Note: the PDK is modified. The flow below ran on ASAP7 with modified .lib files, in which the cells' delays, pin capacitances and power were randomly rescaled. The results are therefore not those of the original ASAP7. The other PDK files (.lef, .gds, wire RC) are unchanged.

[config.mk]
export PLATFORM = asap7
export DESIGN_NAME = l2_arbiter_fsm_flat
export DESIGN_NICKNAME = d
export VERILOG_FILES = /design/src/rtl/l2_arbiter_fsm_if.sv /design/src/rtl/l2_arbiter_fsm.sv /design/src/flat_wrapper.sv
export SDC_FILE = /design/constraint.sdc
export NUM_CORES = 1
export LEC_CHECK = 0
export ABC_AREA = 1
export BUFFER_PORTS_ARGS = -buffer_cell BUFx4_ASAP7_75t_R
export CAP_MARGIN = 30
export CORE_AREA = 1 1 46.9 47.1
export CORNER = TC
export CTS_BUF_LIST = BUFx4_ASAP7_75t_R BUFx8_ASAP7_75t_R BUFx16f_ASAP7_75t_R
export DETAILED_ROUTE_END_ITERATION = 10
export DIE_AREA = 0 0 47.9 48.1
export GPL_TIMING_DRIVEN = 1
export PLACE_DENSITY = 0.33
export SLEW_MARGIN = 40
export SYNTH_ARGS = -nofsm -noshare
export SYNTH_HDL_FRONTEND = slang
export SYNTH_SLANG_ARGS = --single-unit
export TC_NLDM_LIB_FILES = /design/modified/asap7sc7p5t_AO_RVT_TT_nldm_211120.lib /design/modified/asap7sc7p5t_INVBUF_RVT_TT_nldm_220122.lib /design/modified/asap7sc7p5t_OA_RVT_TT_nldm_211120.lib /design/modified/asap7sc7p5t_SIMPLE_RVT_TT_nldm_211120.lib /design/modified/asap7sc7p5t_SEQ_RVT_TT_nldm_220123.lib
export TNS_END_PERCENT = 20
[constraint.sdc]
# times in ps, capacitances in fF
create_clock -name clk -period 440 [get_ports clk]
set_clock_uncertainty 20 [all_clocks]
set_input_delay 22 -clock clk [delete_from_list [all_inputs] [get_ports clk]]
set_output_delay 22 -clock clk [all_outputs]
set_load 10 [all_outputs]
[src/rtl/l2_arbiter_fsm_if.sv]
// ---------------------------------------------------------------------------
// l2_arbiter_fsm_if
//
// Purpose:
//   Bundles the L1 request side and the L2 command/response side of the
//   shared L2 port arbiter into one interface.
//
// Signal summary:
//   L1_i_read / L1_i_write   I-cache line read / write request (level)
//   L1_i_addr / L1_i_wdata   I-cache request address / write line
//   L1_d_read / L1_d_write   D-cache line read / writeback request (level)
//   L1_d_addr / L1_d_wdata   D-cache request address / write line
//   L2_resp / L2_rdata       L2 completion pulse / read line valid with it
//   L1_i_resp / L1_d_resp    completion returned to the owning L1 only
//   data_to_L1               read line returned to the L1s
//   L2_read / L2_write       command to L2
//   L2_addr / data_to_L2     address / write line to L2
//
// Modports:
//   slave  - the arbiter's view (takes requests, drives L2 commands)
//   master - the environment's view (L1 caches plus the L2 model)
// ---------------------------------------------------------------------------
interface l2_arbiter_fsm_if #(
    parameter int ADDR_W = 32,
    parameter int LINE_W = 256
);

    logic              L1_i_read;
    logic              L1_i_write;
    logic [ADDR_W-1:0] L1_i_addr;
    logic [LINE_W-1:0] L1_i_wdata;
    logic              L1_d_read;
    logic              L1_d_write;
    logic [ADDR_W-1:0] L1_d_addr;
    logic [LINE_W-1:0] L1_d_wdata;
    logic              L2_resp;
    logic [LINE_W-1:0] L2_rdata;

    logic              L1_i_resp;
    logic              L1_d_resp;
    logic [LINE_W-1:0] data_to_L1;
    logic              L2_read;
    logic              L2_write;
    logic [ADDR_W-1:0] L2_addr;
    logic [LINE_W-1:0] data_to_L2;

    modport slave (
        input  L1_i_read,
        input  L1_i_write,
        input  L1_i_addr,
        input  L1_i_wdata,
        input  L1_d_read,
        input  L1_d_write,
        input  L1_d_addr,
        input  L1_d_wdata,
        input  L2_resp,
        input  L2_rdata,
        output L1_i_resp,
        output L1_d_resp,
        output data_to_L1,
        output L2_read,
        output L2_write,
        output L2_addr,
        output data_to_L2
    );

    modport master (
        output L1_i_read,
        output L1_i_write,
        output L1_i_addr,
        output L1_i_wdata,
        output L1_d_read,
        output L1_d_write,
        output L1_d_addr,
        output L1_d_wdata,
        output L2_resp,
        output L2_rdata,
        input  L1_i_resp,
        input  L1_d_resp,
        input  data_to_L1,
        input  L2_read,
        input  L2_write,
        input  L2_addr,
        input  data_to_L2
    );

endinterface

[src/rtl/l2_arbiter_fsm.sv]
// ---------------------------------------------------------------------------
// l2_arbiter_fsm
//
// Purpose:
//   Shares a single L2 cache port between the L1 I-cache and L1 D-cache.
//   One L1 is granted per transaction and keeps the grant until L2 answers
//   with L2_resp. The granted L1's address, command and write line are
//   routed to L2; the L2 read line and completion go back to that L1 only.
//   Round-robin between the two L1s on simultaneous requests, and a
//   watchdog flags an L2 that takes too long to respond.
//
// Parameters:
//   ADDR_W   address width on both sides
//   LINE_W   cache line width
//   TIMEOUT  cycles a granted transaction may wait before timeout_err sets
//
// Ports:
//   clk          clock, all state on the rising edge
//   rst_n        synchronous active-low reset
//   bus          l2_arbiter_fsm_if.slave (L1 requests, L2 command/response)
//   timeout_err  sticky watchdog flag, cleared only by reset
// ---------------------------------------------------------------------------
module l2_arbiter_fsm #(
    parameter int ADDR_W  = 32,
    parameter int LINE_W  = 256,
    parameter int TIMEOUT = 1023
) (
    input  logic                  clk,
    input  logic                  rst_n,
    l2_arbiter_fsm_if.slave       bus,
    output logic                  timeout_err
);

    localparam int CNT_W = $clog2(TIMEOUT + 1);

    typedef enum logic [2:0] {
        IDLE = 3'd0,
        I_RD = 3'd1,
        I_WR = 3'd2,
        D_RD = 3'd3,
        D_WR = 3'd4
    } state_t;

    state_t            state;
    state_t            next_state;
    logic              last_grant_d;
    logic              grant_d;
    logic              take_grant;
    logic              port_i_req;
    logic              port_d_req;
    logic [CNT_W-1:0]  wait_cnt;

    assign port_i_req = bus.L1_i_read | bus.L1_i_write;
    assign port_d_req = bus.L1_d_read | bus.L1_d_write;

    // State register and round-robin history. last_grant_d resets to D so
    // that the I-cache wins the very first tie after reset.
    always_ff @(posedge clk) begin
        if (!rst_n) begin
            state        <= IDLE;
            last_grant_d <= 1'b1;
        end else begin
            state <= next_state;
            if (take_grant) begin
                last_grant_d <= grant_d;
            end
        end
    end

    // Next-state and output decode. In IDLE the arbiter picks a port (the
    // one not granted last time on a tie) and, within that port, a write
    // ahead of a read so a dirty writeback lands before the fill. Once
    // granted, the L2 side is steered straight from the owner's live inputs
    // and the other port is ignored until the transaction returns to IDLE.
    always_comb begin
        next_state     = state;
        take_grant     = 1'b0;
        grant_d        = 1'b0;
        bus.L2_read    = 1'b0;
        bus.L2_write   = 1'b0;
        bus.L2_addr    = '0;
        bus.data_to_L2 = '0;
        bus.data_to_L1 = '0;
        bus.L1_i_resp  = 1'b0;
        bus.L1_d_resp  = 1'b0;

        case (state)
            IDLE: begin
                if (port_i_req || port_d_req) begin
                    take_grant = 1'b1;
                    if (port_i_req && port_d_req) begin
                        grant_d = ~last_grant_d;
                    end else begin
                        grant_d = port_d_req;
                    end
                    if (grant_d) begin
                        next_state = bus.L1_d_write ? D_WR : D_RD;
                    end else begin
                        next_state = bus.L1_i_write ? I_WR : I_RD;
                    end
                end
            end

            I_RD: begin
                bus.L2_read    = 1'b1;
                bus.L2_addr    = bus.L1_i_addr;
                bus.data_to_L2 = bus.L1_i_wdata;
                bus.data_to_L1 = bus.L2_rdata;
                bus.L1_i_resp  = bus.L2_resp;
                if (bus.L2_resp) begin
                    next_state = IDLE;
                end
            end

            I_WR: begin
                bus.L2_write   = 1'b1;
                bus.L2_addr    = bus.L1_i_addr;
                bus.data_to_L2 = bus.L1_i_wdata;
                bus.L1_i_resp  = bus.L2_resp;
                if (bus.L2_resp) begin
                    next_state = IDLE;
                end
            end

            D_RD: begin
                bus.L2_read    = 1'b1;
                bus.L2_addr    = bus.L1_d_addr;
                bus.data_to_L2 = bus.L1_d_wdata;
                bus.data_to_L1 = bus.L2_rdata;
                bus.L1_d_resp  = bus.L2_resp;
                if (bus.L2_resp) begin
                    next_state = IDLE;
                end
            end

            D_WR: begin
                bus.L2_write   = 1'b1;
                bus.L2_addr    = bus.L1_d_addr;
                bus.data_to_L2 = bus.L1_d_wdata;
                bus.L1_d_resp  = bus.L2_resp;
                if (bus.L2_resp) begin
                    next_state = IDLE;
                end
            end

            default: begin
                next_state = IDLE;
            end
        endcase
    end

    // Watchdog. wait_cnt holds the number of cycles already spent waiting
    // in the current transaction; it saturates at TIMEOUT so the sticky
    // flag is raised once and the counter never wraps while L2 stays silent.
    always_ff @(posedge clk) begin
        if (!rst_n) begin
            wait_cnt    <= '0;
            timeout_err <= 1'b0;
        end else if (state == IDLE || bus.L2_resp) begin
            wait_cnt <= '0;
        end else if (wait_cnt == CNT_W'(TIMEOUT)) begin
            timeout_err <= 1'b1;
        end else begin
            wait_cnt <= wait_cnt + CNT_W'(1);
        end
    end

endmodule

[src/flat_wrapper.sv]
// flat-port wrapper written by rule: the top's interface ports become plain ports
module l2_arbiter_fsm_flat 
#(
    parameter int ADDR_W  = 32,
    parameter int LINE_W  = 256,
    parameter int TIMEOUT = 1023
)
  (clk, rst_n, timeout_err, bus_L1_i_read, bus_L1_i_write, bus_L1_i_addr, bus_L1_i_wdata, bus_L1_d_read, bus_L1_d_write, bus_L1_d_addr, bus_L1_d_wdata, bus_L2_resp, bus_L2_rdata, bus_L1_i_resp, bus_L1_d_resp, bus_data_to_L1, bus_L2_read, bus_L2_write, bus_L2_addr, bus_data_to_L2);
  l2_arbiter_fsm_if #(.ADDR_W(ADDR_W), .LINE_W(LINE_W)) bus_i ();
  input  logic clk;
  input  logic rst_n;
  output logic timeout_err;
  input wire logic [$bits(bus_i.L1_i_read)-1:0] bus_L1_i_read;
  input wire logic [$bits(bus_i.L1_i_write)-1:0] bus_L1_i_write;
  input wire logic [$bits(bus_i.L1_i_addr)-1:0] bus_L1_i_addr;
  input wire logic [$bits(bus_i.L1_i_wdata)-1:0] bus_L1_i_wdata;
  input wire logic [$bits(bus_i.L1_d_read)-1:0] bus_L1_d_read;
  input wire logic [$bits(bus_i.L1_d_write)-1:0] bus_L1_d_write;
  input wire logic [$bits(bus_i.L1_d_addr)-1:0] bus_L1_d_addr;
  input wire logic [$bits(bus_i.L1_d_wdata)-1:0] bus_L1_d_wdata;
  input wire logic [$bits(bus_i.L2_resp)-1:0] bus_L2_resp;
  input wire logic [$bits(bus_i.L2_rdata)-1:0] bus_L2_rdata;
  output wire logic [$bits(bus_i.L1_i_resp)-1:0] bus_L1_i_resp;
  output wire logic [$bits(bus_i.L1_d_resp)-1:0] bus_L1_d_resp;
  output wire logic [$bits(bus_i.data_to_L1)-1:0] bus_data_to_L1;
  output wire logic [$bits(bus_i.L2_read)-1:0] bus_L2_read;
  output wire logic [$bits(bus_i.L2_write)-1:0] bus_L2_write;
  output wire logic [$bits(bus_i.L2_addr)-1:0] bus_L2_addr;
  output wire logic [$bits(bus_i.data_to_L2)-1:0] bus_data_to_L2;
  assign bus_i.L1_i_read = bus_L1_i_read;
  assign bus_i.L1_i_write = bus_L1_i_write;
  assign bus_i.L1_i_addr = bus_L1_i_addr;
  assign bus_i.L1_i_wdata = bus_L1_i_wdata;
  assign bus_i.L1_d_read = bus_L1_d_read;
  assign bus_i.L1_d_write = bus_L1_d_write;
  assign bus_i.L1_d_addr = bus_L1_d_addr;
  assign bus_i.L1_d_wdata = bus_L1_d_wdata;
  assign bus_i.L2_resp = bus_L2_resp;
  assign bus_i.L2_rdata = bus_L2_rdata;
  assign bus_L1_i_resp = bus_i.L1_i_resp;
  assign bus_L1_d_resp = bus_i.L1_d_resp;
  assign bus_data_to_L1 = bus_i.data_to_L1;
  assign bus_L2_read = bus_i.L2_read;
  assign bus_L2_write = bus_i.L2_write;
  assign bus_L2_addr = bus_i.L2_addr;
  assign bus_data_to_L2 = bus_i.data_to_L2;
  l2_arbiter_fsm #(.ADDR_W(ADDR_W), .LINE_W(LINE_W), .TIMEOUT(TIMEOUT)) u_core (.clk(clk), .rst_n(rst_n), .bus(bus_i), .timeout_err(timeout_err));
endmodule
[asap7_excerpts/config.mk]
# From asap7/config.mk (excerpt)
# The design's config.mk overrides what is set with ?=.
export DONT_USE_CELLS          = *x1p*_ASAP7* *xp*_ASAP7*
export DONT_USE_CELLS          += SDF* ICG*
export PLACE_DENSITY ?= 0.60
export MIN_ROUTING_LAYER       ?= M2
export MIN_CLK_ROUTING_LAYER   ?= M4
export MAX_ROUTING_LAYER       ?= M7
[asap7_excerpts/tech.lef]
# From asap7/lef/asap7_tech_1x_201209.lef (excerpt)
LAYER M1
  TYPE ROUTING ;
  DIRECTION VERTICAL ;
  PITCH 0.036 ;
  WIDTH 0.018 ;
END M1
LAYER M2
  TYPE ROUTING ;
  DIRECTION HORIZONTAL ;
  WIDTH 0.018 ;
  PITCH 0.045 0.036 ;
END M2
LAYER M3
  TYPE ROUTING ;
  DIRECTION VERTICAL ;
  PITCH 0.036 ;
  WIDTH 0.018 ;
END M3
LAYER M4
  TYPE ROUTING ;
  DIRECTION HORIZONTAL ;
  PITCH 0.048 ;
  WIDTH 0.024 ;
END M4
LAYER M5
  TYPE ROUTING ;
  DIRECTION VERTICAL ;
  PITCH 0.048 ;
  WIDTH 0.024 ;
END M5
LAYER M6
  TYPE ROUTING ;
  DIRECTION HORIZONTAL ;
  PITCH 0.064 ;
  WIDTH 0.032 ;
END M6
LAYER M7
  TYPE ROUTING ;
  DIRECTION VERTICAL ;
  PITCH 0.064 ;
  WIDTH 0.032 ;
  TYPE ROUTING ;
  DIRECTION VERTICAL ;
END M7
# From asap7/lef/asap7sc7p5t_28_R_1x_220121a.lef (excerpt)
SITE asap7sc7p5t
  CLASS CORE ;
  SIZE 0.054 BY 0.270 ;
END asap7sc7p5t
[asap7_excerpts/setRC.tcl]
# From asap7/setRC.tcl (excerpt)
# Resistance in kohm and capacitance in fF, per um of wire. Final timing uses extracted values instead.
set_layer_rc -layer M2 -resistance 4.62311E-02 -capacitance 1.84542E-01
set_layer_rc -layer M3 -resistance 3.63251E-02 -capacitance 1.53955E-01
set_layer_rc -layer M4 -resistance 2.03083E-02 -capacitance 1.89434E-01
set_layer_rc -layer M5 -resistance 1.93005E-02 -capacitance 1.71593E-01
set_layer_rc -layer M6 -resistance 1.18619E-02 -capacitance 1.76146E-01
set_layer_rc -layer M7 -resistance 1.25311E-02 -capacitance 1.47030E-01
set_wire_rc -signal -resistance 3.23151E-02 -capacitance 1.73323E-01
set_wire_rc -clock -resistance 5.13971E-02 -capacitance 1.44549E-01
[asap7_excerpts/modified/cells.lib]
/* modified .lib: these are not the original PDK's values */
/* Excerpt of the modified library that the flow read. Cells: for some kinds of gate, the type with
   the most total area after synthesis of run 1. Some cells of the worst setup path after synthesis
   of run 1 are included. Some of that path's arcs have their delay table, with only the index
   points near the path's slews and loads. Where several tables fit an arc's edges, the slowest sets
   its delay; tables that set no delay on this path are left out. Further tables are examples, with
   their first few index points only. Units and nominal conditions, the same in each file, are given
   once. Everything else is left out. */
/* /design/modified/asap7sc7p5t_AO_RVT_TT_nldm_211120.lib (modified) */
library (asap7sc7p5t_AO_RVT_TT_nldm_211120) {
  delay_model : table_lookup;
  capacitive_load_unit (1,ff);
  leakage_power_unit : "1pW";
  time_unit : "1ps";
  voltage_unit : "1V";
  nom_voltage : 0.7;
  lu_table_template (delay_template_7x7_x1) {
    variable_1 : input_net_transition;
    variable_2 : total_output_net_capacitance;
  }
  power_lut_template (power_template_7x7_x1) {
    variable_1 : input_transition_time;
    variable_2 : total_output_net_capacitance;
  }
  cell (AO21x1_ASAP7_75t_R) {
    area : 0.08748;
    pin (Y) {
      direction : output;
      function : "(A1 * A2) + (B)";
      max_capacitance : 46.08;
      timing () {
        related_pin : "A1";
        timing_sense : positive_unate;
        timing_type : combinational;
        cell_fall (delay_template_7x7_x1) {
          index_1 ("20, 40");
          index_2 ("0.72, 1.44, 2.88");
          values ( \
            "17.0991, 19.22, 22.9104", \
            "20.9437, 23.1369, 26.8773" \
          );
        }
      }
    }
    pin (A1) {
      direction : input;
      capacitance : 0.567145;
    }
    pin (A2) {
      direction : input;
      capacitance : 0.58142;
    }
    pin (B) {
      direction : input;
      capacitance : 0.582152;
    }
  }
  cell (AO22x2_ASAP7_75t_R) {
    area : 0.1458;
    leakage_power () {
      value : 188.05;
    }
    pin (Y) {
      direction : output;
      function : "(A1 * A2) + (B1 * B2)";
      max_capacitance : 92.16;
      timing () {
        related_pin : "A1";
        timing_sense : positive_unate;
        timing_type : combinational;
        when : "(A2 * !B1 * B2)";
        cell_fall (delay_template_7x7_x1) {
          index_1 ("5, 10");
          index_2 ("5.76, 11.52");
          values ( \
            "25.1184, 32.2286", \
            "26.1178, 33.2244" \
          );
        }
      }
      internal_power () {
        related_pin : "B2";
        when : "(!A1 * !A2 * B1)";
        rise_power (power_template_7x7_x1) {
          index_1 ("5, 10");
          index_2 ("1.44, 2.88");
          values ( \
            "0.123285, 0.129311", \
            "0.120411, 0.126027" \
          );
        }
      }
    }
    pin (A1) {
      direction : input;
      capacitance : 0.520398;
    }
    pin (A2) {
      direction : input;
      capacitance : 0.569852;
    }
    pin (B1) {
      direction : input;
      capacitance : 0.557031;
    }
    pin (B2) {
      direction : input;
      capacitance : 0.596589;
    }
  }
}
/* /design/modified/asap7sc7p5t_INVBUF_RVT_TT_nldm_220122.lib (modified) */
library (asap7sc7p5t_INVBUF_RVT_TT_nldm_211120) {
  lu_table_template (delay_template_7x7_x1) {
    variable_1 : input_net_transition;
    variable_2 : total_output_net_capacitance;
  }
  power_lut_template (power_template_7x7_x1) {
    variable_1 : input_transition_time;
    variable_2 : total_output_net_capacitance;
  }
  cell (BUFx12f_ASAP7_75t_R) {
    area : 0.26244;
    pin (Y) {
      direction : output;
      function : "A";
      max_capacitance : 368.64;
      timing () {
        related_pin : "A";
        timing_sense : positive_unate;
        timing_type : combinational;
        cell_fall (delay_template_7x7_x1) {
          index_1 ("5, 10, 20");
          index_2 ("11.52, 23.04");
          values ( \
            "13.2157, 16.0114", \
            "14.5467, 17.3562", \
            "17.0263, 19.8163" \
          );
        }
      }
    }
    pin (A) {
      direction : input;
      capacitance : 2.90517;
    }
  }
  cell (BUFx6f_ASAP7_75t_R) {
    area : 0.1458;
    leakage_power () {
      value : 511.59;
    }
    pin (Y) {
      direction : output;
      function : "A";
      max_capacitance : 184.32;
      timing () {
        related_pin : "A";
        timing_sense : positive_unate;
        timing_type : combinational;
        cell_fall (delay_template_7x7_x1) {
          index_1 ("5, 10, 20, 40");
          index_2 ("2.88, 5.76, 11.52, 23.04");
          values ( \
            "11.2576, 12.8541, 15.5235, 20.2885", \
            "12.5569, 14.1547, 16.8296, 21.6018", \
            "15.0949, 16.67, 19.3452, 24.1061", \
            "19.3643, 21.0176, 23.7857, 28.5857" \
          );
        }
      }
      internal_power () {
        related_pin : "A";
        rise_power (power_template_7x7_x1) {
          index_1 ("5, 10, 20");
          index_2 ("2.88, 5.76");
          values ( \
            "0.350503, 0.366381", \
            "0.343288, 0.358025", \
            "0.33318, 0.345463" \
          );
        }
      }
    }
    pin (A) {
      direction : input;
      capacitance : 1.49156;
    }
  }
  cell (INVx1_ASAP7_75t_R) {
    area : 0.04374;
    leakage_power () {
      value : 37.8575;
    }
    pin (Y) {
      direction : output;
      function : "!A";
      max_capacitance : 46.08;
    }
    pin (A) {
      direction : input;
      capacitance : 0.812106;
    }
  }
  cell (INVx3_ASAP7_75t_R) {
    area : 0.0729;
    pin (Y) {
      direction : output;
      function : "!A";
      max_capacitance : 92.16;
      timing () {
        related_pin : "A";
        timing_sense : negative_unate;
        timing_type : combinational;
        cell_fall (delay_template_7x7_x1) {
          index_1 ("10, 20, 40, 80");
          index_2 ("1.44, 2.88, 5.76, 11.52, 23.04");
          values ( \
            "6.43062, 8.34563, 11.4836, 17.7814, 30.2874", \
            "8.38607, 10.9878, 14.9703, 21.4408, 33.7908", \
            "10.9016, 14.5221, 19.9901, 28.1584, 40.9919", \
            "14.0775, 19.1248, 26.7309, 38.0251, 54.6368" \
          );
        }
      }
    }
    pin (A) {
      direction : input;
      capacitance : 2.31459;
    }
  }
}
/* /design/modified/asap7sc7p5t_OA_RVT_TT_nldm_211120.lib (modified) */
library (asap7sc7p5t_OA_RVT_TT_nldm_211120) {
  lu_table_template (delay_template_7x7_x1) {
    variable_1 : input_net_transition;
    variable_2 : total_output_net_capacitance;
  }
  cell (OAI21x1_ASAP7_75t_R) {
    area : 0.11664;
    leakage_power () {
      value : 102.262;
    }
    pin (Y) {
      direction : output;
      function : "(!A1 * !A2) + (!B)";
      max_capacitance : 46.08;
      timing () {
        related_pin : "A1";
        timing_sense : negative_unate;
        timing_type : combinational;
        cell_rise (delay_template_7x7_x1) {
          index_1 ("5, 10, 20");
          index_2 ("0.72, 1.44");
          values ( \
            "6.30228, 8.04065", \
            "7.22765, 8.98347", \
            "9.14707, 10.994" \
          );
        }
      }
    }
    pin (A1) {
      direction : input;
      capacitance : 1.49062;
    }
    pin (A2) {
      direction : input;
      capacitance : 1.27635;
    }
    pin (B) {
      direction : input;
      capacitance : 1.67592;
    }
  }
}
/* /design/modified/asap7sc7p5t_SIMPLE_RVT_TT_nldm_211120.lib (modified) */
library (asap7sc7p5t_SIMPLE_RVT_TT_nldm_211120) {
  lu_table_template (delay_template_7x7_x1) {
    variable_1 : input_net_transition;
    variable_2 : total_output_net_capacitance;
  }
  power_lut_template (power_template_7x7_x1) {
    variable_1 : input_transition_time;
    variable_2 : total_output_net_capacitance;
  }
  cell (AND3x1_ASAP7_75t_R) {
    area : 0.08748;
    leakage_power () {
      value : 70.532;
    }
    pin (Y) {
      direction : output;
      function : "(A * B * C)";
      max_capacitance : 46.08;
      timing () {
        related_pin : "A";
        timing_sense : positive_unate;
        timing_type : combinational;
        cell_rise (delay_template_7x7_x1) {
          index_1 ("5, 10");
          index_2 ("0.72, 1.44");
          values ( \
            "12.7039, 14.8976", \
            "13.4554, 15.6766" \
          );
        }
      }
      internal_power () {
        related_pin : "C";
        rise_power (power_template_7x7_x1) {
          index_1 ("5, 10");
          index_2 ("0.72, 1.44, 2.88");
          values ( \
            "0.0682664, 0.0712442, 0.0744449", \
            "0.0660215, 0.0688629, 0.0720828" \
          );
        }
      }
    }
    pin (A) {
      direction : input;
      capacitance : 0.642833;
    }
    pin (B) {
      direction : input;
      capacitance : 0.602786;
    }
    pin (C) {
      direction : input;
      capacitance : 0.601996;
    }
  }
  cell (NAND2x1_ASAP7_75t_R) {
    area : 0.08748;
    leakage_power () {
      value : 105.833;
    }
    pin (Y) {
      direction : output;
      function : "(!A) + (!B)";
      max_capacitance : 46.08;
    }
    pin (A) {
      direction : input;
      capacitance : 1.00008;
    }
    pin (B) {
      direction : input;
      capacitance : 1.00023;
    }
  }
  cell (NAND2x2_ASAP7_75t_R) {
    area : 0.1458;
    pin (Y) {
      direction : output;
      function : "(!A) + (!B)";
      max_capacitance : 92.16;
      timing () {
        related_pin : "B";
        timing_sense : negative_unate;
        timing_type : combinational;
        cell_rise (delay_template_7x7_x1) {
          index_1 ("20, 40");
          index_2 ("1.44, 2.88, 5.76, 11.52");
          values ( \
            "8.20499, 10.3208, 13.9089, 20.9523", \
            "10.971, 13.8143, 18.3501, 25.6272" \
          );
        }
      }
    }
    pin (A) {
      direction : input;
      capacitance : 1.94127;
    }
    pin (B) {
      direction : input;
      capacitance : 2.05992;
    }
  }
  cell (NOR2x1_ASAP7_75t_R) {
    area : 0.08748;
    leakage_power () {
      value : 48.4171;
    }
    pin (Y) {
      direction : output;
      function : "(!A * !B)";
      max_capacitance : 46.08;
      timing () {
        related_pin : "A";
        timing_sense : negative_unate;
        timing_type : combinational;
        cell_rise (delay_template_7x7_x1) {
          index_1 ("5, 10, 20");
          index_2 ("0.72, 1.44, 2.88");
          values ( \
            "5.88756, 7.66735, 11.1736", \
            "6.84139, 8.63524, 12.1597", \
            "8.3558, 10.3519, 13.8953" \
          );
        }
      }
    }
    pin (A) {
      direction : input;
      capacitance : 1.1015;
    }
    pin (B) {
      direction : input;
      capacitance : 1.1189;
    }
  }
  cell (OR3x1_ASAP7_75t_R) {
    area : 0.08748;
    leakage_power () {
      value : 66.187;
    }
    pin (Y) {
      direction : output;
      function : "(A) + (B) + (C)";
      max_capacitance : 46.08;
      timing () {
        related_pin : "A";
        timing_sense : positive_unate;
        timing_type : combinational;
        cell_rise (delay_template_7x7_x1) {
          index_1 ("5, 10, 20");
          index_2 ("0.72, 1.44, 2.88");
          values ( \
            "9.0472, 11.1282, 15.0829", \
            "10.1867, 12.2637, 16.2247", \
            "12.1417, 14.2238, 18.189" \
          );
        }
      }
    }
    pin (A) {
      direction : input;
      capacitance : 0.727556;
    }
    pin (B) {
      direction : input;
      capacitance : 0.680266;
    }
    pin (C) {
      direction : input;
      capacitance : 0.680618;
    }
  }
  cell (XOR2x2_ASAP7_75t_R) {
    area : 0.16038;
    leakage_power () {
      value : 246.474;
    }
    pin (Y) {
      direction : output;
      function : "(A * !B) + (!A * B)";
      max_capacitance : 92.16;
      timing () {
        related_pin : "A";
        timing_sense : positive_unate;
        timing_type : combinational;
        when : "!B";
        cell_rise (delay_template_7x7_x1) {
          index_1 ("5, 10");
          index_2 ("1.44, 2.88");
          values ( \
            "21.2775, 24.8861", \
            "22.3918, 25.9979" \
          );
        }
      }
    }
    pin (A) {
      direction : input;
      capacitance : 1.0958;
    }
    pin (B) {
      direction : input;
      capacitance : 1.15672;
    }
  }
}
/* /design/modified/asap7sc7p5t_SEQ_RVT_TT_nldm_220123.lib (modified) */
library (asap7sc7p5t_SEQ_RVT_TT_nldm_220123) {
  lu_table_template (delay_template_7x7) {
    variable_1 : input_net_transition;
    variable_2 : total_output_net_capacitance;
  }
  cell (DFFHQNx1_ASAP7_75t_R) {
    area : 0.2916;
    leakage_power () {
      value : 128.653;
    }
    pin (QN) {
      direction : output;
      function : "IQN";
      max_capacitance : 46.08;
      timing () {
        related_pin : "CLK";
        timing_sense : non_unate;
        timing_type : rising_edge;
        cell_rise (delay_template_7x7) {
          index_1 ("5, 10");
          index_2 ("2.88, 5.76, 11.52");
          values ( \
            "54.3224, 66.4323, 87.9399", \
            "55.8993, 68.0076, 89.5152" \
          );
        }
      }
    }
    pin (CLK) {
      direction : input;
      capacitance : 0.479483;
    }
    pin (D) {
      direction : input;
      capacitance : 0.56441;
    }
    ff (IQN,IQNN) {
      clocked_on : "CLK";
      next_state : "!D";
    }
  }
}
(results with the modified .lib)
==> Word level (Yosys, flattened, before mapping) <==
Index checks and enable logic that the tools add are counted.
{ "classes": {"bitwise": 5, "mux": 20, "n_eq_ne": 7, "add_sub_neg": 1, "n_reduce_logical": 12} }
{ "op_table": {"columns": ["op", "n"], "rows": [
  ["256-bit one-hot mux with 2 select lines", 1],
  ["256-bit 2-to-1 mux", 1],
  ["32-bit one-hot mux with 2 select lines", 1],
  ["3-bit 2-to-1 mux", 4],
  ["1-bit 2-to-1 mux", 11],
  ["10-bit by 1-bit adder with 10-bit output (second input constant)", 1],
  ["10-bit equality test (second input constant)", 1],
  ["2-bit OR reduction", 5],
  ["3-bit by 2-bit equality test with 1-bit output (second input constant)", 2],
  ["3-bit one-hot mux with 2 select lines", 1],
  ["2-bit by 1-bit inequality test with 1-bit output (second input constant)", 2],
  ["2-bit AND reduction", 2],
  ["4-bit OR reduction", 1],
  ["3-bit by 1-bit equality test with 1-bit output (second input constant)", 1],
  ["3-bit equality test (second input constant)", 1],
  ["3-bit logical NOT", 1],
  ["1-bit NOT", 3],
  ["1-bit logical OR", 2],
  ["2-bit 2-to-1 mux", 1],
  ["1-bit bitwise OR", 2],
  ["1-bit logical AND", 1]
]} }
{ "word_totals": {"in_bits": 839, "regBits": 15, "out_inout_bits": 549} }

==> Logic depth before layout (Yosys ltp) <==
Gate-level depths: netlist of run 1.
{ "logic_depth": {"ltp_word": 8, "ltp_mapped": 8, "mapped_depth_nobuf": 7} }

==> Worst setup path before layout of run 1 <==
No wires, ideal clock.
{ "synth_path": {"path_type": "reg2out", "from": "register u_core.state[0]", "to": "output bus_data_to_L2[100]", "path_buffers": 3, "required_ps": 398.0, "arrival_ps": 220.1, "stages_incl_launch_ff": 9, "path_slack_ps": 177.9, "cell_sequence": "DFFHQNx1 INVx3 NAND2x2 INVx3 AO21x1 BUFx6f BUFx12f BUFx6f AO22x2"} }
{ "synth_via": {"elab_chain_cells": 3} }
{ "synth_rtl": {"columns": ["element", "line_no", "source"], "rows": [
  ["from (decl)", "l2_arbiter_fsm.sv:44", "state_t state;"],
  ["from (signal assigned)", "l2_arbiter_fsm.sv:63", "state <= next_state;"],
  ["3-bit by 1-bit equality test with 1-bit output, or another cell as far along", "l2_arbiter_fsm.sv:87", "case (state)"],
  ["2-bit OR reduction (no line)", null, null],
  ["256-bit one-hot mux with 2 select lines *", "l2_arbiter_fsm.sv:87", null],
  ["to (decl)", "flat_wrapper.sv:29", "output wire logic [$bits(bus_i.data_to_L2)-1:0] bus_data_to_L2;"]
]} }
Mark *: on every way between the ends. The rest lies on a longest branch, timed or not.

==> Final worst setup path of run 1 <==
{ "layout_path": {"from": "register u_core.state[0]", "to": "output bus_data_to_L2[170]"} }
Same word-level chain as after synthesis.

==> The excerpt's cells in the synthesized netlist of run 1 <==
{ "synth_cells_by_type": {"columns": ["cell", "n", "total_area_um2"], "rows": [
  ["AO22x2", 210, 30.618],
  ["AND3x1", 265, 23.182],
  ["BUFx6f", 44, 6.415],
  ["DFFHQNx1", 15, 4.374],
  ["NOR2x1", 13, 1.137],
  ["BUFx12f", 4, 1.050],
  ["NAND2x1", 12, 1.050],
  ["XOR2x2", 5, 0.802],
  ["INVx1", 15, 0.656],
  ["OAI21x1", 3, 0.350],
  ["OR3x1", 3, 0.262],
  ["AO21x1", 2, 0.175],
  ["INVx3", 2, 0.146],
  ["NAND2x2", 1, 0.146],
  ["other types (12)", 180, 18.925],
  ["all cells", 774, 89.288]
]} }

==> Cell delays on the worst setup path before layout of run 1 <==
No wires, ideal clock.
{ "synth_launch": {"path_type": "reg2out", "launch_clock_arrival_ps": 0.0} }
{ "synth_path_arcs": {"columns": ["cell", "arc", "edge_in_out", "input_slew_ps", "output_load_fF", "arc_delay_ps"], "rows": [
  ["DFFHQNx1", "CLK->QN", "rise->rise", 0.0, 6.01, 65.8],
  ["INVx3", "A->Y", "rise->fall", 57.2, 5.37, 22.0],
  ["NAND2x2", "B->Y", "fall->rise", 24.8, 4.65, 13.5],
  ["INVx3", "A->Y", "rise->fall", 17.2, 11.12, 20.0],
  ["AO21x1", "A1->Y", "fall->fall", 27.7, 1.49, 20.9],
  ["BUFx6f", "A->Y", "fall->fall", 10.9, 11.69, 17.1],
  ["BUFx12f", "A->Y", "fall->fall", 12.7, 14.92, 16.1],
  ["BUFx6f", "A->Y", "fall->fall", 10.2, 5.19, 13.9],
  ["AO22x2", "A1->Y", "fall->fall", 7.5, 10.00, 30.9]
]} }
{ "synth_path_end": {"arrival_ps": 220.1, "required_ps": 398.0, "path_slack_ps": 177.9} }

(results with the modified .lib)
==> metrics.txt, run 1 <==
antenna cells 0; Final period util between 90% and 100%; Cell Area, Synth 89.3 um2; Seq/Total Area, Yosys 4.90%; Yosys cell types 26; Slew Limit Fails 0; slowest stage cell, crit path DFFHQNx1; Hold Crit Class in2reg; I/O pin total 1388; fin area 237 um2; share of cells above drive strength 1 79.7%; Layout area overhead 166%; Initial Utilization about 4.2%; wire per inst 9.15 um; CTS max path bufs 2; PD cells ~10000 nW/um2; GP Congestion 0.676; grt total ovfl 0; CTS tree done; Hold Slack 4.04 ps; GRT M3 Usage 19.8%; Tmin final 429 ps; Worst-Skew Late Latency around 26 ps; WL final 22900 um; crit-path max FO 60; Crit Path Category reg2out; mean area per synthesized cell 0.115 um2; RSZ-0062 raised after global routing false; chip width about 48 um; M2 Use GR 18.4%; Net Count, Synth 1613; vias in the first global route between 15k and 20k; DRC Markers 0; drt pass-1 iters 4; die height 48.1 um; count of final setup violators 0; GRT Resource Usage Total ~11%; most common cell after layout, fill and taps aside BUFx4; Fmax achieved approximately 2300 MHz; vias per cell 7.02; H-tree depth 1; first-pass GRT wire length ~26000 um; Site Rows 170; nets@finish a little under 3k; # Max-Cap Violations 0; drt initial violations 270; Die ar. 2300 um2; CTS resizes 0; synth warn 1; worst-path cell chain INVx8 > NAND2x2 > INVx3 > AO21x2 > BUFx6f > BUFx24 > AO22x2 > BUFx4; Global Route M4 Usage 10.9%; root buf cell BUFx16f; Post-DRT Antenna Nets 0; CTS sink count 15; Core Box Area roughly 2100 um2; Via Count 17.6k; cell area after placement 234 um2; largest net degree at the start of global routing 139; crit end category primary output; final hold violations 0; most frequent cells in the layout BUFx4, AND3x1, AO22x2, AO22x1, BUFx3; slowest stage delay, CP between 80 and 90 ps; Reg clk slew, reported paths 7 ps; DP HPWL ~22000 um; setup tns final 0 ps; Leakage 329 nW; status completed; Slew headroom 50.5%; critical path required time around 400 ps; maximum VDD drop 2420 uV; crit start category register; busiest grt layer M3; Seq cells post-synth 15; Worst EP arrival 387 ps; worst slew pin tran between 150 and 200 ps; Post-Syn Instances 774; Num CTS Buffers 3; port bufs 1387
sequential cells by signal, indices dropped and copies added, names as in the netlist:
| name | cells |
|---|---|
| u_core.last_grant_d | 1 |
| u_core.state | 3 |
| u_core.timeout_err | 1 |
| u_core.wait_cnt | 10 |
repair_timing:
| item | 4_1_cts | 5_1_grt |
|---|---|---|
| endpoints found under the hold margin | 1 | 0 |
| setup buffers | 0 | 0 |
| hold buffers | 1 | 0 |
area by class of cell:
cell class                 instances  area (um2)
fill                            8509        1870
sequential                        15        4.40
tap                              426        12.4
clock inverter                     1      0.0583
inverter                          17       0.875
clock buffer                       3       0.962
timing repair buffer            1421         147
multi-input combinational        618        71.0
worst max-delay path: cells and delay by family (launching register included):
kind,cells,cell delay (ps)
AO/OA/AOI/OAI,2,73
buffers and inverters,5,110
flip-flops,1,83
AND/OR/NAND/NOR,1,19
synthesized netlist by cell type:
cell type	n	area share (%)
NAND3x1	1	0.18
XOR2x2	5	0.90
BUFx12f	4	1.2
INVx3	2	0.16
NOR2x1	13	1.3
OR2x2	1	0.098
AO22x2	210	34
AOI21x1	16	2.1
OAI21x1	3	0.39
INVx1	15	0.73
BUFx2	73	6.0
AND2x2	4	0.39
AND3x1	265	26
BUFx3	1	0.098
BUFx4f	2	0.26
OR3x1	3	0.29
OA21x2	1	0.11
AOI211x1	1	0.20
NAND2x2	1	0.16
AO21x1	2	0.20
BUFx6f	44	7.2
DFFHQNx1	15	4.9
XNOR2x2	1	0.18
AO22x1	78	11
OAI22x1	1	0.16
NAND2x1	12	1.2
per-layer routing:
metal,vias up,wire length [um]
M1,5653,-
M2,9014,6940
M3,1944,9110
M4,926,3990
M5,14,2820
M6,4,26
M7,-,0
per-stage QoR:
| stage | util [%] | power [mW] | setup slack, ps | std cells |
|---|---|---|---|---|
| final | 11.3 | 2.32 | 11.3 | 2501 |
| after floorplan | - | 1.52 | 178 | 774 |
| after CTS | 11.2 | 2.35 | 35.0 | 2495 |
| after detailed placement | 11.1 | 2.30 | 63.6 | 2490 |
| after global placement | 11.1 | 2.30 | 61.1 | 2489 |
| after global routing | 11.3 | 2.40 | 7.94 | 2501 |
worst paths after layout:
check | start | endpoint | slack, ps | cells past startpoint
min reg2reg | u_core.timeout_err$_SDFFE_PN0P_ | u_core.timeout_err$_SDFFE_PN0P_ | 26 | 1
min | rst_n | u_core.state[2]$_SDFFE_PN0P_ | 4 | 3
max reg2reg | u_core.state[2]$_SDFFE_PN0P_ | u_core.wait_cnt[0]$_SDFFE_PP0N_ | 202 | 3
max | u_core.state[0]$_SDFFE_PN0P_ | bus_data_to_L2[170] | 11 | 8
where the power goes:
group | leakage, nW | total [mW] | switching [mW] | internal (mW)
Combinational | 325 | 2.21 | 1.61 | 0.601
Sequential | 1.91 | 0.0564 | 0.00662 | 0.0498
Clock | 1.96 | 0.0533 | 0.0195 | 0.0337
cell families after synthesis:
logic type      count (synthesis)  synth area share [%]
compound gates                312                  48.9
simple gates                  300                  29.5
buf+inv                       141                  15.6
flops                          15                  4.90
xor+xnor                        6                  1.08
(Power assumes the default switching activity.)
==> inputs of run 2 (changes only) <==
==> constraint.sdc (replaced) <==
# times in ps, capacitances in fF
create_clock -name clk -period 440 [get_ports clk]
set_clock_uncertainty 20 [all_clocks]
set_input_delay 44 -clock clk [delete_from_list [all_inputs] [get_ports clk]]
set_output_delay 44 -clock clk [all_outputs]
set_load 10 [all_outputs]
(results with the modified .lib)
==> run 2 against run 1 <==
Against the previous run: routed wire length shrank 0.69%; design area fell by 0.18%; critical path type unchanged; setup slack improved by 6.7 ps; die area unchanged.
==> metrics.txt, run 2 (same netlist as run 1, synthesis figures left out) <==
status completed (unchanged); drt pass-1 iters 4 (unchanged); die height 48.1 um (unchanged); CTS max path bufs 2 (unchanged); Worst R2R Setup Slack 217 ps (was 202 ps); DRC Markers 0 (unchanged); non-filler cells, final 2494 (was 2501); register area 4.40 um2 (unchanged); # Max-Cap Violations 0 (unchanged); chip width 47.9 um (unchanged); most common cell after layout, fill and taps aside BUFx4 (unchanged); Slew headroom 30.2% (was 50.5%); Layout area overhead 165% (was 166%); DP HPWL 21600 um (was 21800 um); wire per inst 9.11 um (was 9.15 um); crit start category register (unchanged); port bufs 1387 (unchanged); H-tree depth 1 (unchanged); crit-path max FO 85 (was 60); critical path required time 376 ps (was 398 ps); Worst Reg-to-Reg Cells 3 (unchanged); Largest Register u_core.wait_cnt (unchanged); Top Registers u_core.wait_cnt: 10 flops, u_core.state: 3 flops (unchanged); I/O pin total 1388 (unchanged); setup tns final 0 ps (unchanged); CTS tree done (unchanged); maximum VDD drop 2420 uV (about the same); Worst EP arrival 358 ps (was 387 ps); PD cells 9810 nW/um2 (was 9800 nW/um2); nets@finish 2908 (was 2915); Setup Fix Bufs, Post-CTS 0 (unchanged); Leakage 328 nW (was 329 nW); RSZ-0062 raised after global routing false (unchanged); Num CTS Buffers 3 (unchanged); multi-input logic area 71.0 um2 (unchanged); WHS Path Cells 2 (was 3); drt initial violations 267 (was 270); crit end category primary output (unchanged); Die ar. 2300 um2 (unchanged); Post-CTS Hold Buffers 0 (was 1); Worst-Skew Late Latency 26 ps (about the same); Hold Crit Class in2reg (unchanged); Fmax achieved 2370 MHz (was 2330 MHz); vias in the first global route 16.1k (was 16.3k); Largest register FFs 10 (unchanged); CTS resizes 0 (unchanged); WL final 22700 um (was 22900 um); CTS sink count 15 (unchanged); largest net degree at the start of global routing 106 (was 139); Via Count 17.6k (about the same); Reg clk slew, reported paths 7 ps (about the same); Crit Path Category reg2out (unchanged); Hold Slack 13.2 ps (was 4.04 ps); most frequent cells in the layout BUFx4, AND3x1, AO22x2, AO22x1, AOI21x1 (was BUFx4, AND3x1, AO22x2, AO22x1, BUFx3); first-pass GRT wire length 26000 um (was 26200 um); Post-DRT Antenna Nets 0 (unchanged); GRT Resource Usage Total 11.3% (was 11.4%); Tmin final 422 ps (was 429 ps); worst slew pin tran 223 ps (was 158 ps); GP Congestion 0.679 (was 0.676); Fillers 8486 (was 8509); Initial Utilization 4.24% (unchanged); grt total ovfl 0 (unchanged); DP Cell Count 2487 (was 2490); antenna cells 0 (unchanged); vias per cell 7.06 (was 7.02); Slew Limit Fails 0 (unchanged); Final period util 95.9% (was 97.4%); Core Box Area 2100 um2 (unchanged); Site Rows 170 (unchanged); final hold violations 0 (unchanged); count of final setup violators 0 (unchanged); root buf cell BUFx16f (unchanged); share of cells above drive strength 1 79.6% (was 79.7%)
## run 2: cell types whose count changed in the layout (fill, tap and decap cells not counted)
cell,change
BUFx4,+1
BUFx2,-1
BUFx24,+1
INVx2,-1
BUFx6f,+2
BUFx16f,-2
BUFx3,-8
BUFx10,+1
## run 2: final timing paths
| check | start | to |
|---|---|---|
| max | u_core.state[0]$_SDFFE_PN0P_ | bus_data_to_L2[169] |
| min | rst_n | u_core.state[2]$_SDFFE_PN0P_ |
| max reg2reg | u_core.state[0]$_SDFFE_PN0P_ | u_core.wait_cnt[8]$_SDFFE_PP0N_ |
| min reg2reg | u_core.timeout_err$_SDFFE_PN0P_ | u_core.timeout_err$_SDFFE_PN0P_ |
## run 2: metrics by stage
stage	cell area [um2]	setup WS, ps	total power [mW]	utilization [%]
global route	237	9.91	2.40	11.2
finish	237	18.1	2.32	11.2
CTS	235	16.1	2.36	11.2
floorplan	89.3	156	1.52	-
detailed placement	234	44.6	2.30	11.1
global placement	233	47.7	2.29	11.1
## run 2: layout make-up
type / instances / area share, %
sequential: 15 / 1.86
clock buffer: 4 / 0.450
tap: 426 / 5.25
timing repair buffer: 1414 / 62.1
inverter: 17 / 0.370
multi-input combinational: 618 / 30.0
## run 2: layer usage
layer	up-vias	wire length [um]	track usage [%]
M3	1916	9010	19.6
M4	900	4020	10.9
M7	-	0	0
M6	8	47	0.223
M5	14	2820	7.74
M2	9143	6820	18.2
M1	5639	-	-
## run 2: report_power, final
part / switching, mW / leakage (nW) / total, mW / internal [mW]
clock: 0.0196 / 2.07 / 0.0555 / 0.0359
sequential: 0.00523 / 1.91 / 0.0550 / 0.0498
combinational: 1.61 / 324 / 2.21 / 0.605
total: 1.63 / 328 / 2.32 / 0.691
## run 2: critical path: stages, from the launching register on
cell	delay (ps)
DFFHQNx1	84
INVx8	17
NAND2x2	13
INVx3	10
AO21x2	41
BUFx6f	25
BUFx24	24
AO22x2	37
BUFx4	26
==> inputs of run 3 (changes only) <==
==> constraint.sdc (replaced) <==
# times in ps, capacitances in fF
create_clock -name clk -period 440 [get_ports clk]
set_clock_uncertainty 20 [all_clocks]
set_input_delay 66 -clock clk [delete_from_list [all_inputs] [get_ports clk]]
set_output_delay 66 -clock clk [all_outputs]
set_load 10 [all_outputs]
(results with the modified .lib)
==> run 3 against run 2 <==
Against the previous run: the flow now finishes with violations (setup timing); final cell count rose by 0.28%; non-clock buffer count rose by 6; clock-buffer cell count did not move; die area did not move; power rose by 1.1%; first-iteration DRC count rose by 12%; critical path depth fell by 2.
==> metrics.txt, run 3 (same netlist as run 1, synthesis figures left out) <==
status complete, but fails checks (was completed); failing checks setup timing; setup tns final -56.4 ps (was 0 ps); chip width 47.9 um (unchanged); Largest Register u_core.wait_cnt (unchanged); most common cell after layout, fill and taps aside BUFx4 (unchanged); fin area 237 um2 (about the same); Via Count 17.4k (was 17.6k); switch share 70.8% (was 70.2%); Worst-Skew Late Latency 26 ps (about the same); Num CTS Buffers 3 (unchanged); GRT Resource Usage Total 11.1% (was 11.3%); Reg clk slew, reported paths 7 ps (about the same); PD cells 9920 nW/um2 (was 9810 nW/um2); Hold Crit Class reg2reg (was in2reg); Worst Setup EP bus_data_to_L2[134] (was bus_data_to_L2[169]); port bufs 1387 (unchanged); RSZ-0062 raised after global routing false (unchanged); nets@finish 2915 (was 2908); worst-path cell chain INVx1 > AO21x2 > BUFx10 > BUFx24 > AO22x2 > BUFx4 (was INVx8 > NAND2x2 > INVx3 > AO21x2 > BUFx6f > BUFx24 > AO22x2 > BUFx4); crit-path max FO 72 (was 85); GP Congestion 0.666 (was 0.679); I/O pin total 1388 (unchanged); Fmax achieved 2250 MHz (was 2370 MHz); die height 48.1 um (unchanged); CTS max path bufs 2 (unchanged); drt initial violations 298 (was 267); Crit. Startpoint u_core.state[1]$_SDFFE_PN0P_ (was u_core.state[0]$_SDFFE_PN0P_); Slew Limit Fails 0 (unchanged); grt total ovfl 0 (unchanged); Die ar. 2300 um2 (unchanged); setup ws final -3.67 ps (was 18.1 ps); pre-CTS WS 41.5 ps (was 44.6 ps); Leakage 328 nW (about the same); Core Box Area 2100 um2 (unchanged); Reg power frac 2.3% (was 2.4%); Site Rows 170 (unchanged); wire per inst 8.95 um (was 9.11 um); H-tree depth 1 (unchanged); WL final 22400 um (was 22700 um); CTS sink count 15 (unchanged); cell area after placement 235 um2 (was 234 um2); Worst EP arrival 358 ps (about the same); root buf cell BUFx16f (unchanged); Slew headroom 44.8% (was 30.2%); slowest stage delay, CP 65 ps (was 84 ps); crit end category primary output (unchanged); Tmin final 444 ps (was 422 ps); Post-DRT Antenna Nets 0 (unchanged); count of final setup violators 23 (was 0); crit start category register (unchanged); largest net degree at the start of global routing 86 (was 106); final hold violations 0 (unchanged); maximum VDD drop 1680 uV (was 2420 uV); Overall Power 2.35 mW (was 2.32 mW); Largest register FFs 10 (unchanged); Critical R2R Launch u_core.state[2]$_SDFFE_PN0P_ (was u_core.state[0]$_SDFFE_PN0P_); slowest stage cell, crit path DFFHQNx1 (unchanged); vias per cell 6.97 (was 7.06); DP HPWL 21300 um (was 21600 um); part of the power in the clock network 2.4% (about the same); net load switching power 1.66 mW (was 1.63 mW); antenna cells 0 (unchanged); critical path required time 354 ps (was 376 ps); most frequent cells in the layout BUFx4, AND3x1, AO22x2, AO22x1, BUFx3 (was BUFx4, AND3x1, AO22x2, AO22x1, AOI21x1); CTS tree done (unchanged); share of cells above drive strength 1 79.7% (was 79.6%); Final period util 101% (was 95.9%); Crit Path Category reg2out (unchanged); Post-CTS Hold Buffers 0 (unchanged); Worst R2R Setup Slack 226 ps (was 217 ps); # Max-Cap Violations 0 (unchanged); Initial Utilization 4.24% (unchanged); combinational share of power 95.4% (was 95.2%); Fillers 8470 (was 8486); Hold Slack 26.3 ps (was 13.2 ps); Layout area overhead 165% (about the same); drt pass-1 iters 4 (unchanged); vias in the first global route 16.3k (was 16.1k); Pint 0.686 mW (was 0.691 mW); Top Registers u_core.wait_cnt: 10 flops, u_core.state: 3 flops (unchanged); reg2reg end u_core.wait_cnt[3]$_SDFFE_PP0N_ (was u_core.wait_cnt[8]$_SDFFE_PP0N_); first-pass GRT wire length 25700 um (was 26000 um); worst slew pin tran 177 ps (was 223 ps); DRC Markers 0 (unchanged); Worst Reg-to-Reg Cells 3 (unchanged)
-- run 3: cell type report --
cell class	instances	area [um2]	area share, %
inverter	17	0.875	0.369
multi-input combinational	619	71.1	30.0
clock buffer	4	1.06	0.449
tap	426	12.4	5.25
sequential	15	4.42	1.87
timing repair buffer	1420	147	62.0
-- run 3: metrics by stage --
stage	instances	utilization, %
final	2501	11.3
after detailed placement	2494	11.2
after global placement	2490	11.1
after floorplan	774	-
after global routing	2501	11.3
after CTS	2498	11.2
-- run 3: critical path, delay by kind of cell, from the launching register on --
family                 cells  cell delay, ps
buffers and inverters      4             115
DFF                        1              65
AOI/OAI and AO/OA          2              86
-- run 3: repair_timing --
| action | 4_1_cts | 5_1_grt |
|---|---|---|
| setup buffers | 0 | 1 |
| gates resized for setup | 0 | 1 |
| endpoints found under the setup margin | 0 | 76 |
-- run 3: power groups by stage --
stage,Sequential [mW],Clock (mW),Combinational [mW]
floorplan,0.0534,0,1.47
global placement,0.0558,0,2.28
detailed placement,0.0557,0,2.28
CTS,0.0551,0.0560,2.28
global route,0.0534,0.0573,2.32
finish,0.0532,0.0557,2.24
-- run 3: how the worst min path moves through the flow --
stage,slack [ps],cells after the start,startpoint,end
global placement,26,1,u_core.timeout_err$_SDFFE_PN0P_,u_core.timeout_err$_SDFFE_PN0P_
detailed placement,26,1,u_core.timeout_err$_SDFFE_PN0P_,u_core.timeout_err$_SDFFE_PN0P_
floorplan,24,1,u_core.timeout_err$_SDFFE_PN0P_,u_core.timeout_err$_SDFFE_PN0P_
global route,29,1,u_core.timeout_err$_SDFFE_PN0P_,u_core.timeout_err$_SDFFE_PN0P_
finish,26,1,u_core.timeout_err$_SDFFE_PN0P_,u_core.timeout_err$_SDFFE_PN0P_
CTS,27,1,u_core.timeout_err$_SDFFE_PN0P_,u_core.timeout_err$_SDFFE_PN0P_
-- run 3: layer usage --
metal / GRT usage, % / vias up / wire length (um)
M7: 0 / - / 2
M6: 0.0424 / 6 / 16
M5: 8.36 / 10 / 3020
M4: 11.9 / 912 / 4330
M3: 19.4 / 1955 / 8920
M2: 16.3 / 8889 / 6100
M1: - / 5655 / -
